==> config.mk <==
export PLATFORM = asap7
export DESIGN_NAME = mult_share_arbiter
export DESIGN_NICKNAME = d
export VERILOG_FILES = /design/src/rtl/mult_share_arbiter.sv
export SDC_FILE = /design/constraint.sdc
export NUM_CORES = 1
export LEC_CHECK = 0
export BUFFER_PORTS_ARGS = -buffer_cell BUFx2_ASAP7_75t_R
export CORE_ASPECT_RATIO = 1.2
export CORE_UTILIZATION = 55
export CORNER = TC
export DETAILED_ROUTE_END_ITERATION = 10
export GPL_TIMING_DRIVEN = 0
export PLACE_DENSITY = 0.82
export SLEW_MARGIN = 20
export SYNTH_ARGS = -nofsm -noshare
export SYNTH_HDL_FRONTEND = slang
export SYNTH_SLANG_ARGS = --single-unit
==> constraint.sdc <==
# times in ps, capacitances in fF
create_clock -name clk_in -period 570 [get_ports clk_in]
set_clock_uncertainty 5 [all_clocks]
set_input_delay 85.5 -clock clk_in [delete_from_list [all_inputs] [get_ports clk_in]]
set_output_delay 85.5 -clock clk_in [all_outputs]
set_load 3 [all_outputs]
==> src/rtl/mult_share_arbiter.sv <==
`default_nettype none
// ============================================================================
// Module      : mult_share_arbiter
// Description : Round-robin sharing of one sequential multiplier among
//               NUM_REQ requesters, with a watchdog that aborts hung operations.
// Revision    : 1.0 - initial release
// ============================================================================
module mult_share_arbiter #(
  parameter int NUM_REQ = 4,
  parameter int WIDTH   = 4,
  parameter int P_WIDTH = 4,
  parameter int TIMEOUT = 31
) (
  input  logic                       clk_in,
  input  logic                       rst_in,
  input  logic [NUM_REQ-1:0]         req_valid,
  input  logic [NUM_REQ*WIDTH-1:0]   req_x,
  input  logic [NUM_REQ*WIDTH-1:0]   req_y,
  output logic [NUM_REQ-1:0]         req_ready,
  output logic [NUM_REQ-1:0]         resp_valid,
  output logic [P_WIDTH-1:0]         resp_product,
  output logic                       resp_err,
  output logic [$clog2(NUM_REQ)-1:0] grant_id,
  output logic                       busy,
  output logic [WIDTH-1:0]           mul_x,
  output logic [WIDTH-1:0]           mul_y,
  output logic                       mul_start,
  input  logic                       mul_ready,
  input  logic [P_WIDTH-1:0]         mul_product
);

  localparam int                 c_ID_W      = $clog2(NUM_REQ);
  localparam int                 c_SUM_W     = c_ID_W + 1;
  localparam logic [NUM_REQ-1:0] c_ONE       = NUM_REQ'(1);
  localparam logic [7:0]         c_WDOG_LAST = 8'(TIMEOUT - 1);

  typedef enum logic [2:0] {
    S_IDLE      = 3'd0,
    S_ISSUE     = 3'd1,
    S_WAIT_ACK  = 3'd2,
    S_WAIT_DONE = 3'd3,
    S_RESP      = 3'd4
  } state_t;

  state_t              r_state;
  logic [c_ID_W-1:0]   r_rr;
  logic [c_ID_W-1:0]   r_grant_id;
  logic [7:0]          r_wdog;
  logic [NUM_REQ-1:0]  r_req_ready;
  logic [NUM_REQ-1:0]  r_resp_valid;
  logic [P_WIDTH-1:0]  r_resp_product;
  logic                r_resp_err;
  logic [WIDTH-1:0]    r_mul_x;
  logic [WIDTH-1:0]    r_mul_y;
  logic                r_mul_start;

  logic                w_found;
  logic [c_ID_W-1:0]   w_win;
  logic [c_SUM_W-1:0]  w_sum;
  logic [c_ID_W-1:0]   w_cand;
  logic                w_expired;

  // First requester at or above the rr pointer, wrapping modulo NUM_REQ.
  always_comb begin
    w_found = 1'b0;
    w_win   = '0;
    w_sum   = '0;
    w_cand  = '0;
    for (int i = 0; i < NUM_REQ; i++) begin
      w_sum = {1'b0, r_rr} + c_SUM_W'(i);
      if (w_sum >= c_SUM_W'(NUM_REQ)) begin
        w_sum = w_sum - c_SUM_W'(NUM_REQ);
      end
      w_cand = w_sum[c_ID_W-1:0];
      if (!w_found && req_valid[w_cand]) begin
        w_found = 1'b1;
        w_win   = w_cand;
      end
    end
  end

  assign w_expired = (r_wdog >= c_WDOG_LAST);

  always_ff @(posedge clk_in or negedge rst_in) begin
    if (!rst_in) begin
      r_state        <= S_IDLE;
      r_rr           <= '0;
      r_grant_id     <= '0;
      r_wdog         <= '0;
      r_req_ready    <= '0;
      r_resp_valid   <= '0;
      r_resp_product <= '0;
      r_resp_err     <= 1'b0;
      r_mul_x        <= '0;
      r_mul_y        <= '0;
      r_mul_start    <= 1'b0;
    end else begin
      r_req_ready  <= '0;
      r_resp_valid <= '0;
      r_mul_start  <= 1'b0;
      case (r_state)
        S_IDLE: begin
          if (w_found && mul_ready) begin
            r_req_ready <= c_ONE << w_win;
            r_mul_x     <= req_x[w_win*WIDTH +: WIDTH];
            r_mul_y     <= req_y[w_win*WIDTH +: WIDTH];
            r_grant_id  <= w_win;
            r_mul_start <= 1'b1;
            r_state     <= S_ISSUE;
          end
        end
        S_ISSUE: begin
          r_wdog  <= '0;
          r_state <= S_WAIT_ACK;
        end
        S_WAIT_ACK: begin
          r_wdog <= r_wdog + 8'd1;
          if (!mul_ready) begin
            r_state <= S_WAIT_DONE;
          end else if (w_expired) begin
            r_resp_product <= '0;
            r_resp_err     <= 1'b1;
            r_resp_valid   <= c_ONE << r_grant_id;
            r_state        <= S_RESP;
          end
        end
        S_WAIT_DONE: begin
          r_wdog <= r_wdog + 8'd1;
          // A completion seen on the last watchdog cycle still wins over abort.
          if (mul_ready) begin
            r_resp_product <= mul_product;
            r_resp_err     <= 1'b0;
            r_resp_valid   <= c_ONE << r_grant_id;
            r_state        <= S_RESP;
          end else if (w_expired) begin
            r_resp_product <= '0;
            r_resp_err     <= 1'b1;
            r_resp_valid   <= c_ONE << r_grant_id;
            r_state        <= S_RESP;
          end
        end
        S_RESP: begin
          r_rr       <= (r_grant_id == c_ID_W'(NUM_REQ - 1)) ? '0 : r_grant_id + 1'b1;
          r_resp_err <= 1'b0;
          r_state    <= S_IDLE;
        end
        default: r_state <= S_IDLE;
      endcase
    end
  end

  assign req_ready    = r_req_ready;
  assign resp_valid   = r_resp_valid;
  assign resp_product = r_resp_product;
  assign resp_err     = r_resp_err;
  assign grant_id     = r_grant_id;
  assign busy         = (r_state != S_IDLE);
  assign mul_x        = r_mul_x;
  assign mul_y        = r_mul_y;
  assign mul_start    = r_mul_start;

endmodule
`default_nettype wire

; After elaboration in Yosys (flattened, before gate mapping)
; Index checks and enable logic that the tools add are counted.
[totals]
register_bits = 37
in_bits = 43
out_inout_bits = 25
elab_cells = 99
[classes]
n_addsub = 9
n_lt_le_gt_ge = 9
eq_ne = 7
n_shift = 4
mux = 43
reduce_logical = 16
[ops]
columns = operator, count
row1 = two-way mux 4 bit, 8
row2 = indexed part select 16 x 5 -> 4 bit, 2
row3 = two-way mux 2 bit, 9
row4 = one-hot mux 4 bit (2 select lines), 2
row5 = one-hot mux 8 bit (2 select lines), 1
row6 = two-way mux 1 bit, 13
row7 = "less-than comparator 2 x 3 -> 1 bit, second input constant", 4
row8 = two-way mux 3 bit, 4
row9 = one-hot mux 3 bit (4 select lines), 1
row10 = ">= comparator 3 bit, second input constant", 3
row11 = "adder 8 x 1 -> 8 bit, second input constant", 1
row12 = binary-select mux 1 bit (select 2 bit), 4
row13 = ">= comparator 8 x 5 -> 1 bit, second input constant", 1
row14 = "left shift 1 x 2 -> 4 bit, first input constant", 2
row15 = "subtractor 2 x 1 -> 2 bit, second input constant", 4
row16 = "adder 2 x 2 -> 3 bit, second input constant", 2
row17 = "== test 3 x 2 -> 1 bit, second input constant", 2
row18 = AND reduction 2 bit, 3
row19 = nonzero test 3 bit, 2
row20 = logical AND 1 bit, 4
row21 = "!= test 2 bit, second input constant", 2
row22 = nonzero test 2 bit, 2
row23 = "adder 2 x 1 -> 3 bit, second input constant", 1
row24 = "== test 3 x 1 -> 1 bit, second input constant", 1
row25 = other kinds (8), 10

; Logic depth before layout (Yosys ltp)
; Gate-level depths: netlist (run 1).
[depth]
depth_word = 17
ltp_mapped = 7
mapped_depth_nobuf = 6

; Worst setup path before layout (run 1)
; OpenSTA, ideal clock, no wires.
[synth_path]
kind = input port to flip-flop
start = in req_valid[0]
end = reg r_mul_x[1], in the netlist mul_x[1]
setup_time_ps = 19.9
arrival_ps = 261.6
required_ps = 545.1
slack_ps = 283.5
cell_stages = 7
path_buffers = 1
path_cell_list = OR4x1 -> NAND2x1 -> OR2x6 -> INVx3 -> BUFx3 -> NAND2x1 -> OA211x2
[synth_via]
elab_chain_cells = 14
word_cells_on_any_way = 25
classes_between = 1 x shift / 16 x mux / 8 x reduce/logical
[synth_lines]
columns = element, line
row1 = start: declaration, 16  ; input logic [NUM_REQ-1:0] req_valid,
row2 = branches (longest 14 deep; another with binary-select mux 1 bit (select 2 bit)), n/a
row3 = end signal: assignment, 105  ; r_mul_x <= req_x[w_win*WIDTH +: WIDTH];
row4 = end: declaration, 53  ; logic [WIDTH-1:0] r_mul_x;
; Parallel ways; which one is timed is not known. The select of a mux whose other input is x is not followed.
; A chain may end at the register's enable or synchronous reset.

; Final worst setup path (run 1)
[layout_path]
start = reg r_rr[1]
end = reg r_mul_y[0], in the netlist mul_y[0]
[layout_via]
elab_chain_cells = 16
word_cells_on_any_way = 40
classes_between = 7 x add/sub / 4 x order compare / 1 x shift / 20 x mux / 8 x reduce/logical
[layout_lines]
columns = element, line
row1 = start: declaration, 46  ; logic [c_ID_W-1:0] r_rr;
row2 = start signal: assignment, 143  ; r_rr <= (r_grant_id == c_ID_W'(NUM_REQ - 1)) ? '0 : r_grant_id + 1'b1;
row3 = branches (longest 16 deep; another with adder 2 x 1 -> 3 bit), n/a
row4 = end signal: assignment, 106  ; r_mul_y <= req_y[w_win*WIDTH +: WIDTH];
row5 = end: declaration, 54  ; logic [WIDTH-1:0] r_mul_y;
; Parallel ways; which one is timed is not known. The select of a mux whose other input is x is not followed.

==> results of run 1 <==
==> cells by family after synthesis <==
family | synth area share
compound gates | 0.262
xor+xnor | 0.00500
buf+inv | 0.0945
flops | 0.437
other cells | 0.00136
simple gates | 0.200
==> cell type report <==
class,count,area [um^2]
Fill cell,336,15.1
Multi-Input combinational cell,144,15.0
Sequential cell,37,14.0
Timing Repair Buffer,67,4.88
Inverter,45,2.03
Tap cell,60,1.75
Tie cell,37,1.62
Buffer,10,1.01
Clock buffer,6,0.437
Clock inverter,2,0.175
==> worst max path at each step <==
stage | start | to | depth (start not counted) | slack [ps]
floorplan | req_valid[0] | mul_x[1] | 7 | 284
global placement | req_valid[0] | mul_y[2] | 8 | 236
detailed placement | req_valid[0] | mul_y[2] | 8 | 234
CTS | r_rr[1] | mul_y[0] | 6 | 267
global route | r_rr[1] | mul_y[0] | 6 | 258
finish | r_rr[1] | mul_y[0] | 6 | 266
==> flip-flops by register name, indices dropped and copies added (netlist names) <==
| name | count |
|---|---|
| grant_id | 2 |
| mul_start | 1 |
| mul_x | 4 |
| mul_y | 4 |
| r_rr | 2 |
| r_state | 3 |
| r_wdog | 8 |
| req_ready | 4 |
| resp_err | 1 |
| resp_product | 4 |
| resp_valid | 4 |
==> power groups by stage <==
stage | registers (W) | clock network (W) | logic [W]
after floorplan | 0.000121 | 0 | 0.000165
after global placement | 0.000124 | 0 | 0.000203
after detailed placement | 0.000125 | 0 | 0.000204
after CTS | 0.000123 | 0.0000392 | 0.000205
after global routing | 0.000125 | 0.0000414 | 0.000215
final | 0.000123 | 0.0000390 | 0.000205
==> metrics by stage <==
stage | area (um^2) | total power [W] | util
3_5_place_dp | 40.3 | 0.000329 | 0.720
2_1_floorplan | 33.7 | 0.000287 | -
4_1_cts | 40.9 | 0.000367 | 0.730
3_3_place_gp | 40.3 | 0.000327 | 0.720
6_report | 40.9 | 0.000367 | 0.730
5_1_grt | 40.9 | 0.000381 | 0.730
==> synthesized netlist by cell type (5+ instances only) <==
master	instances	area [um^2]
OR2x2	9	0.787
NAND2x1	5	0.437
OR4x1	12	1.22
AO22x1	5	0.656
AND4x1	7	0.714
OA211x2	32	3.73
DFFASRHQNx1	37	14.0
OA21x2	8	0.816
OR3x1	6	0.525
INVx1	42	1.84
AO21x1	20	1.75
AND3x1	15	1.31
NOR2x1	8	0.700
==> per-layer routing <==
metal	global-route usage	vias up	part of all wire
M1	-	1022	-
M2	0.177	1380	0.30
M3	0.186	188	0.50
M4	0.0340	49	0.12
M5	0.0425	0	0.073
M6	0	0	0
M7	0	-	0
==> run metrics, run 1 <==
CTS max path bufs 2; commonest non-fill, non-tap cells in the layout BUFx2 (76), INVx1 (42), DFFASRHQNx1 (37), TIEHIx1 (37), OA211x2 (32); final setup margin ~270 ps; Period Utilization, post-route 0.534; average size of a mapped cell about 0.14 um^2; hold_ws 39.6 ps; Antenna diodes 0; slowest CP cell DFFASRHQNx1; cell chain of the critical path INVx1 > AOI221x1 > OA21x2 > BUFx4f > AND4x1 > OR4x1; Crit Path Max Fanout 10; register area share after synthesis 0.437; cts repair resizes 0; total negative slack 0 ps; pwr dens 8970 mW/mm^2; Synth Instances about 240; family with the most delay on the worst path compound AO/OA/AOI/OAI gates; Ports 68; Reg power frac 0.334; reg2reg start r_rr[1]; Clock Latency Late Sink around 54 ps; Clock Power Share 0.106; DP Cell Count 400; Hold Crit Class in2reg; TritonRoute pass-1 iters 4; Worst Max-Slew Pin Slew ~160 ps; DRC 0; Final Hold Viols 0; CTS buffer count 5; core footprint roughly 56 um^2; Leak Pwr 28.0 nW; FMAX approximately 3300 MHz; post-synth cell types 31; Worst R2R Setup Slack ~270 ps; RSZ-0062 raised after global routing no; cell-internal power between 0.0002 and 0.00025 W; Cells on Worst Hold Path 2; Max Slew Vio Count 0; clock sinks 37; Final ANT Viol Nets 0; area delta synth->final 27.5%; RR Endpoint mul_y[0]; vias in the first global route between 2000 and 2500; site row count 30; die area 93.0 um^2; Post-CTS Repair Setup Buffers 0; Critical Path RT around 610 ps; # setup viols final 0; Seq cells post-synth 37; Initial Util 0.573; GR Overflow Total 0; largest net degree at the start of global routing 38; pre-CTS setup slack 234 ps; Async SR Flop Fraction 1.00; CP arrival 347 ps; clk slew on worst S/H paths between 30 and 40 ps; RePlAce Congestion 0.547; leading cell type in the layout, fill and taps excluded BUFx2; number of DRC markers in iteration 0 48; Ys Warns 1; worst r2r path cells 6; switch share 0.421; routed wl M4 77 um; die height 10.4 um; Tmin final 304 ps; H-tree depth 2; max_cap viols 0; M2 WL around 200 um; worst path bufs/invs 2; status finished, final reports clean; PortBufs 67; DIE WIDTH ~9 um; Hold Crit Start mul_product[3]; Comb power frac 0.559; Switch Pwr 0.000154 W; share of post-route cells with drive strength above 1 0.411; Slew Limit Headroom 0.500; CTS root buffer BUFx2; hpwl dp approximately 530 um; Startpoint Class flop; M3 Routed Length 331 um; worst stage delay on the critical path around 83 ps; TritonCTS clock tree done; Routed WL per cell 1.61 um; Via density approximately 6.5; Setup crit end kind flop; Final nets 390; first-pass GRT wire length 1.08 mm; GRT Total Usage 0.0900; Synth Flop Type DFFASRHQNx1; maximum vdd drop a little under 0.002 V; DR vias around 2600; Routed WL approximately 660 um; CTS hold repair buffers 0; hold worst-path end resp_product[3]; synthesized area 32.1 um^2; Setup CP Type reg2reg; fin cells around 400
Note: power is estimated with default switching activity, not from simulation.
==> run 2: changes to the inputs <==
--- a/config.mk
+++ b/config.mk
@@ -7,11 +7,11 @@
 export LEC_CHECK = 0
 export BUFFER_PORTS_ARGS = -buffer_cell BUFx2_ASAP7_75t_R
 export CORE_ASPECT_RATIO = 1.2
-export CORE_UTILIZATION = 55
+export CORE_UTILIZATION = 48
 export CORNER = TC
 export DETAILED_ROUTE_END_ITERATION = 10
 export GPL_TIMING_DRIVEN = 0
-export PLACE_DENSITY = 0.82
+export PLACE_DENSITY = 0.76
 export SLEW_MARGIN = 20
 export SYNTH_ARGS = -nofsm -noshare
 export SYNTH_HDL_FRONTEND = slang
==> constraint.sdc (replaced) <==
# times in ps, capacitances in fF
create_clock -name clk_in -period 270 [get_ports clk_in]
set_clock_uncertainty 5 [all_clocks]
set_input_delay 40.5 -clock clk_in [delete_from_list [all_inputs] [get_ports clk_in]]
set_output_delay 40.5 -clock clk_in [all_outputs]
set_load 3 [all_outputs]
==> run 2 against run 1 <==
Net effect: sequential power rose by 100%; the flow now finishes with violations (negative setup slack); die area up 11%; global-route usage is 0.61 points lower; setup slack got worse by 280 ps.
==> run metrics, run 2 (synthesis results as in run 1) <==
clk slew on worst S/H paths 39 ps; Clock Latency Late Sink between 50 and 60 ps; worst path bufs/invs 1; Setup crit end kind flop; DRC 0; Fill cells about 340; family with the most delay on the worst path compound AO/OA/AOI/OAI gates; largest net degree at the start of global routing 38; Biggest register r_wdog; die height approximately 11 um; maximum vdd drop between 0.004 and 0.005 V; Initial Util 0.502; Routed WL a little over 700 um; max_cap viols 0; total negative slack -74.3 ps; Crit Path Max Fanout 7; CP most frequent cell OA211x2; cell chain of the critical path OAI21x1 > AO221x1 > BUFx6f > OA211x2 > OR4x1 > OA211x2; Via density 6.33; final setup margin -11.1 ps; vias in the first global route between 2000 and 3000; Setup CP Type reg2reg; max reg flops 8; RSZ-0062 raised after global routing yes; TritonCTS clock tree done; Antenna diodes 0; CTS root buffer BUFx2; post-route cell area about 44 um^2; Leak Pwr around 32 nW; # setup viols final 8; status finished with violations; DIE WIDTH roughly 9.5 um; cell-internal power around 0.00052 W; GR Overflow Total 0; Final Hold Viols 0; first-pass GRT wire length between 1 and 1.5 mm; CP arrival between 300 and 400 ps; final core utilization 0.686; CTS buffer count 5; Worst Max-Slew Pin Slew 160 ps; Ports around 70; RePlAce Congestion approximately 0.54; GRT Total Usage 0.0838; FMAX about 3600 MHz; Critical Path RT between 300 and 400 ps; DR vias 2767; Routed WL per cell approximately 1.6 um; Startpoint Class flop; Hold Crit Class in2async; switch share 0.405; Tmin final between 200 and 300 ps; Final ANT Viol Nets 0; leading cell type in the layout, fill and taps excluded BUFx2; core footprint roughly 64 um^2; number of DRC markers in iteration 0 between 40 and 50; area delta synth->final 36.7%; Comb power frac 0.600; H-tree depth 2; Reg power frac 0.284; Period Utilization, post-route 1.04; Clock Power Share 0.116; Slew Limit Headroom 0.499; Final nets a little over 400; share of post-route cells with drive strength above 1 0.458; PortBufs 67; failing checks negative setup slack; Switch Pwr about 0.00035 W; TritonRoute pass-1 iters 4; clock sinks 37; commonest non-fill, non-tap cells in the layout BUFx2 (78), INVx1 (41), DFFASRHQNx1 (37), TIEHIx1 (37), OA211x2 (32); Max Slew Vio Count 0; hpwl dp 535 um; placed cell areas 40.4 um^2; worst stage delay on the critical path between 80 and 90 ps; pre-CTS setup slack -19.3 ps; site row count 32; die area 104 um^2; pwr dens just under 20000 mW/mm^2; CTS max path bufs 2; slowest CP cell DFFASRHQNx1
## run 2: power groups by stage
stage                     Clock (W)  Combinational, W  Sequential [W]
after floorplan                   0          0.000349        0.000257
after global placement            0          0.000431        0.000264
after detailed placement          0          0.000435        0.000264
after CTS                  0.000100          0.000473        0.000251
after global routing       0.000107          0.000543        0.000250
final                      0.000101          0.000521        0.000247
## run 2: what timing repair did
action                                  in CTS  in global routing
gates cloned                                 2                  1
setup buffers                                7                 11
hold buffers                                 4                  0
endpoints found under the hold margin        4                  0
endpoints found under the setup margin      13                 14
gates resized for setup                      4                  7
pin swaps                                    1                 10
## run 2: final timing paths
check,to,slack (ps),cells past startpoint,start
max in group asynchronous,resp_valid[1],222,1,rst_in
max reg2reg,mul_x[2],-11,6,r_rr[1]
max,mul_x[2],-11,6,r_rr[1]
min reg2reg,resp_err,56,1,resp_err
min in group clk_in,resp_product[3],10,3,mul_product[3]
min,r_wdog[2],1,1,rst_in
## run 2: metrics by stage
stage / cells / power [W] / hold slack (ps)
finish: 437 / 0.000869 / 1.24
CTS: 425 / 0.000825 / 4.95
floorplan: 273 / 0.000606 / 14.3
global placement: 404 / 0.000695 / 58.8
detailed placement: 404 / 0.000699 / 59.0
global route: 437 / 0.000900 / 3.52
## run 2: layer usage
layer	part of all wire	vias up	routed length, um	global-route usage
M7	0	-	0	0
M6	0	0	0	0
M5	0.085	0	60	0.0499
M4	0.078	54	55	0.0188
M3	0.51	172	359	0.176
M2	0.33	1465	233	0.164
M1	-	1076	-	-
## run 2: layout make-up
cell class,instances,area (um^2),area share
multi-input combinational,145,15.3,0.348
sequential,37,14.0,0.320
timing repair buffer,91,7.16,0.163
inverter,45,2.04,0.0465
tap,64,1.87,0.0426
tie,37,1.62,0.0369
buffer,10,1.11,0.0253
clock buffer,6,0.569,0.0130
clock inverter,2,0.204,0.00465
## run 2: worst register-to-register path, stage delays in order, from the launching register on
cell	delay, ps
DFFASRHQNx1	85
OAI21x1	18
AO221x1	38
BUFx6f	23
OA211x2	36
OR4x1	37
OA211x2	36
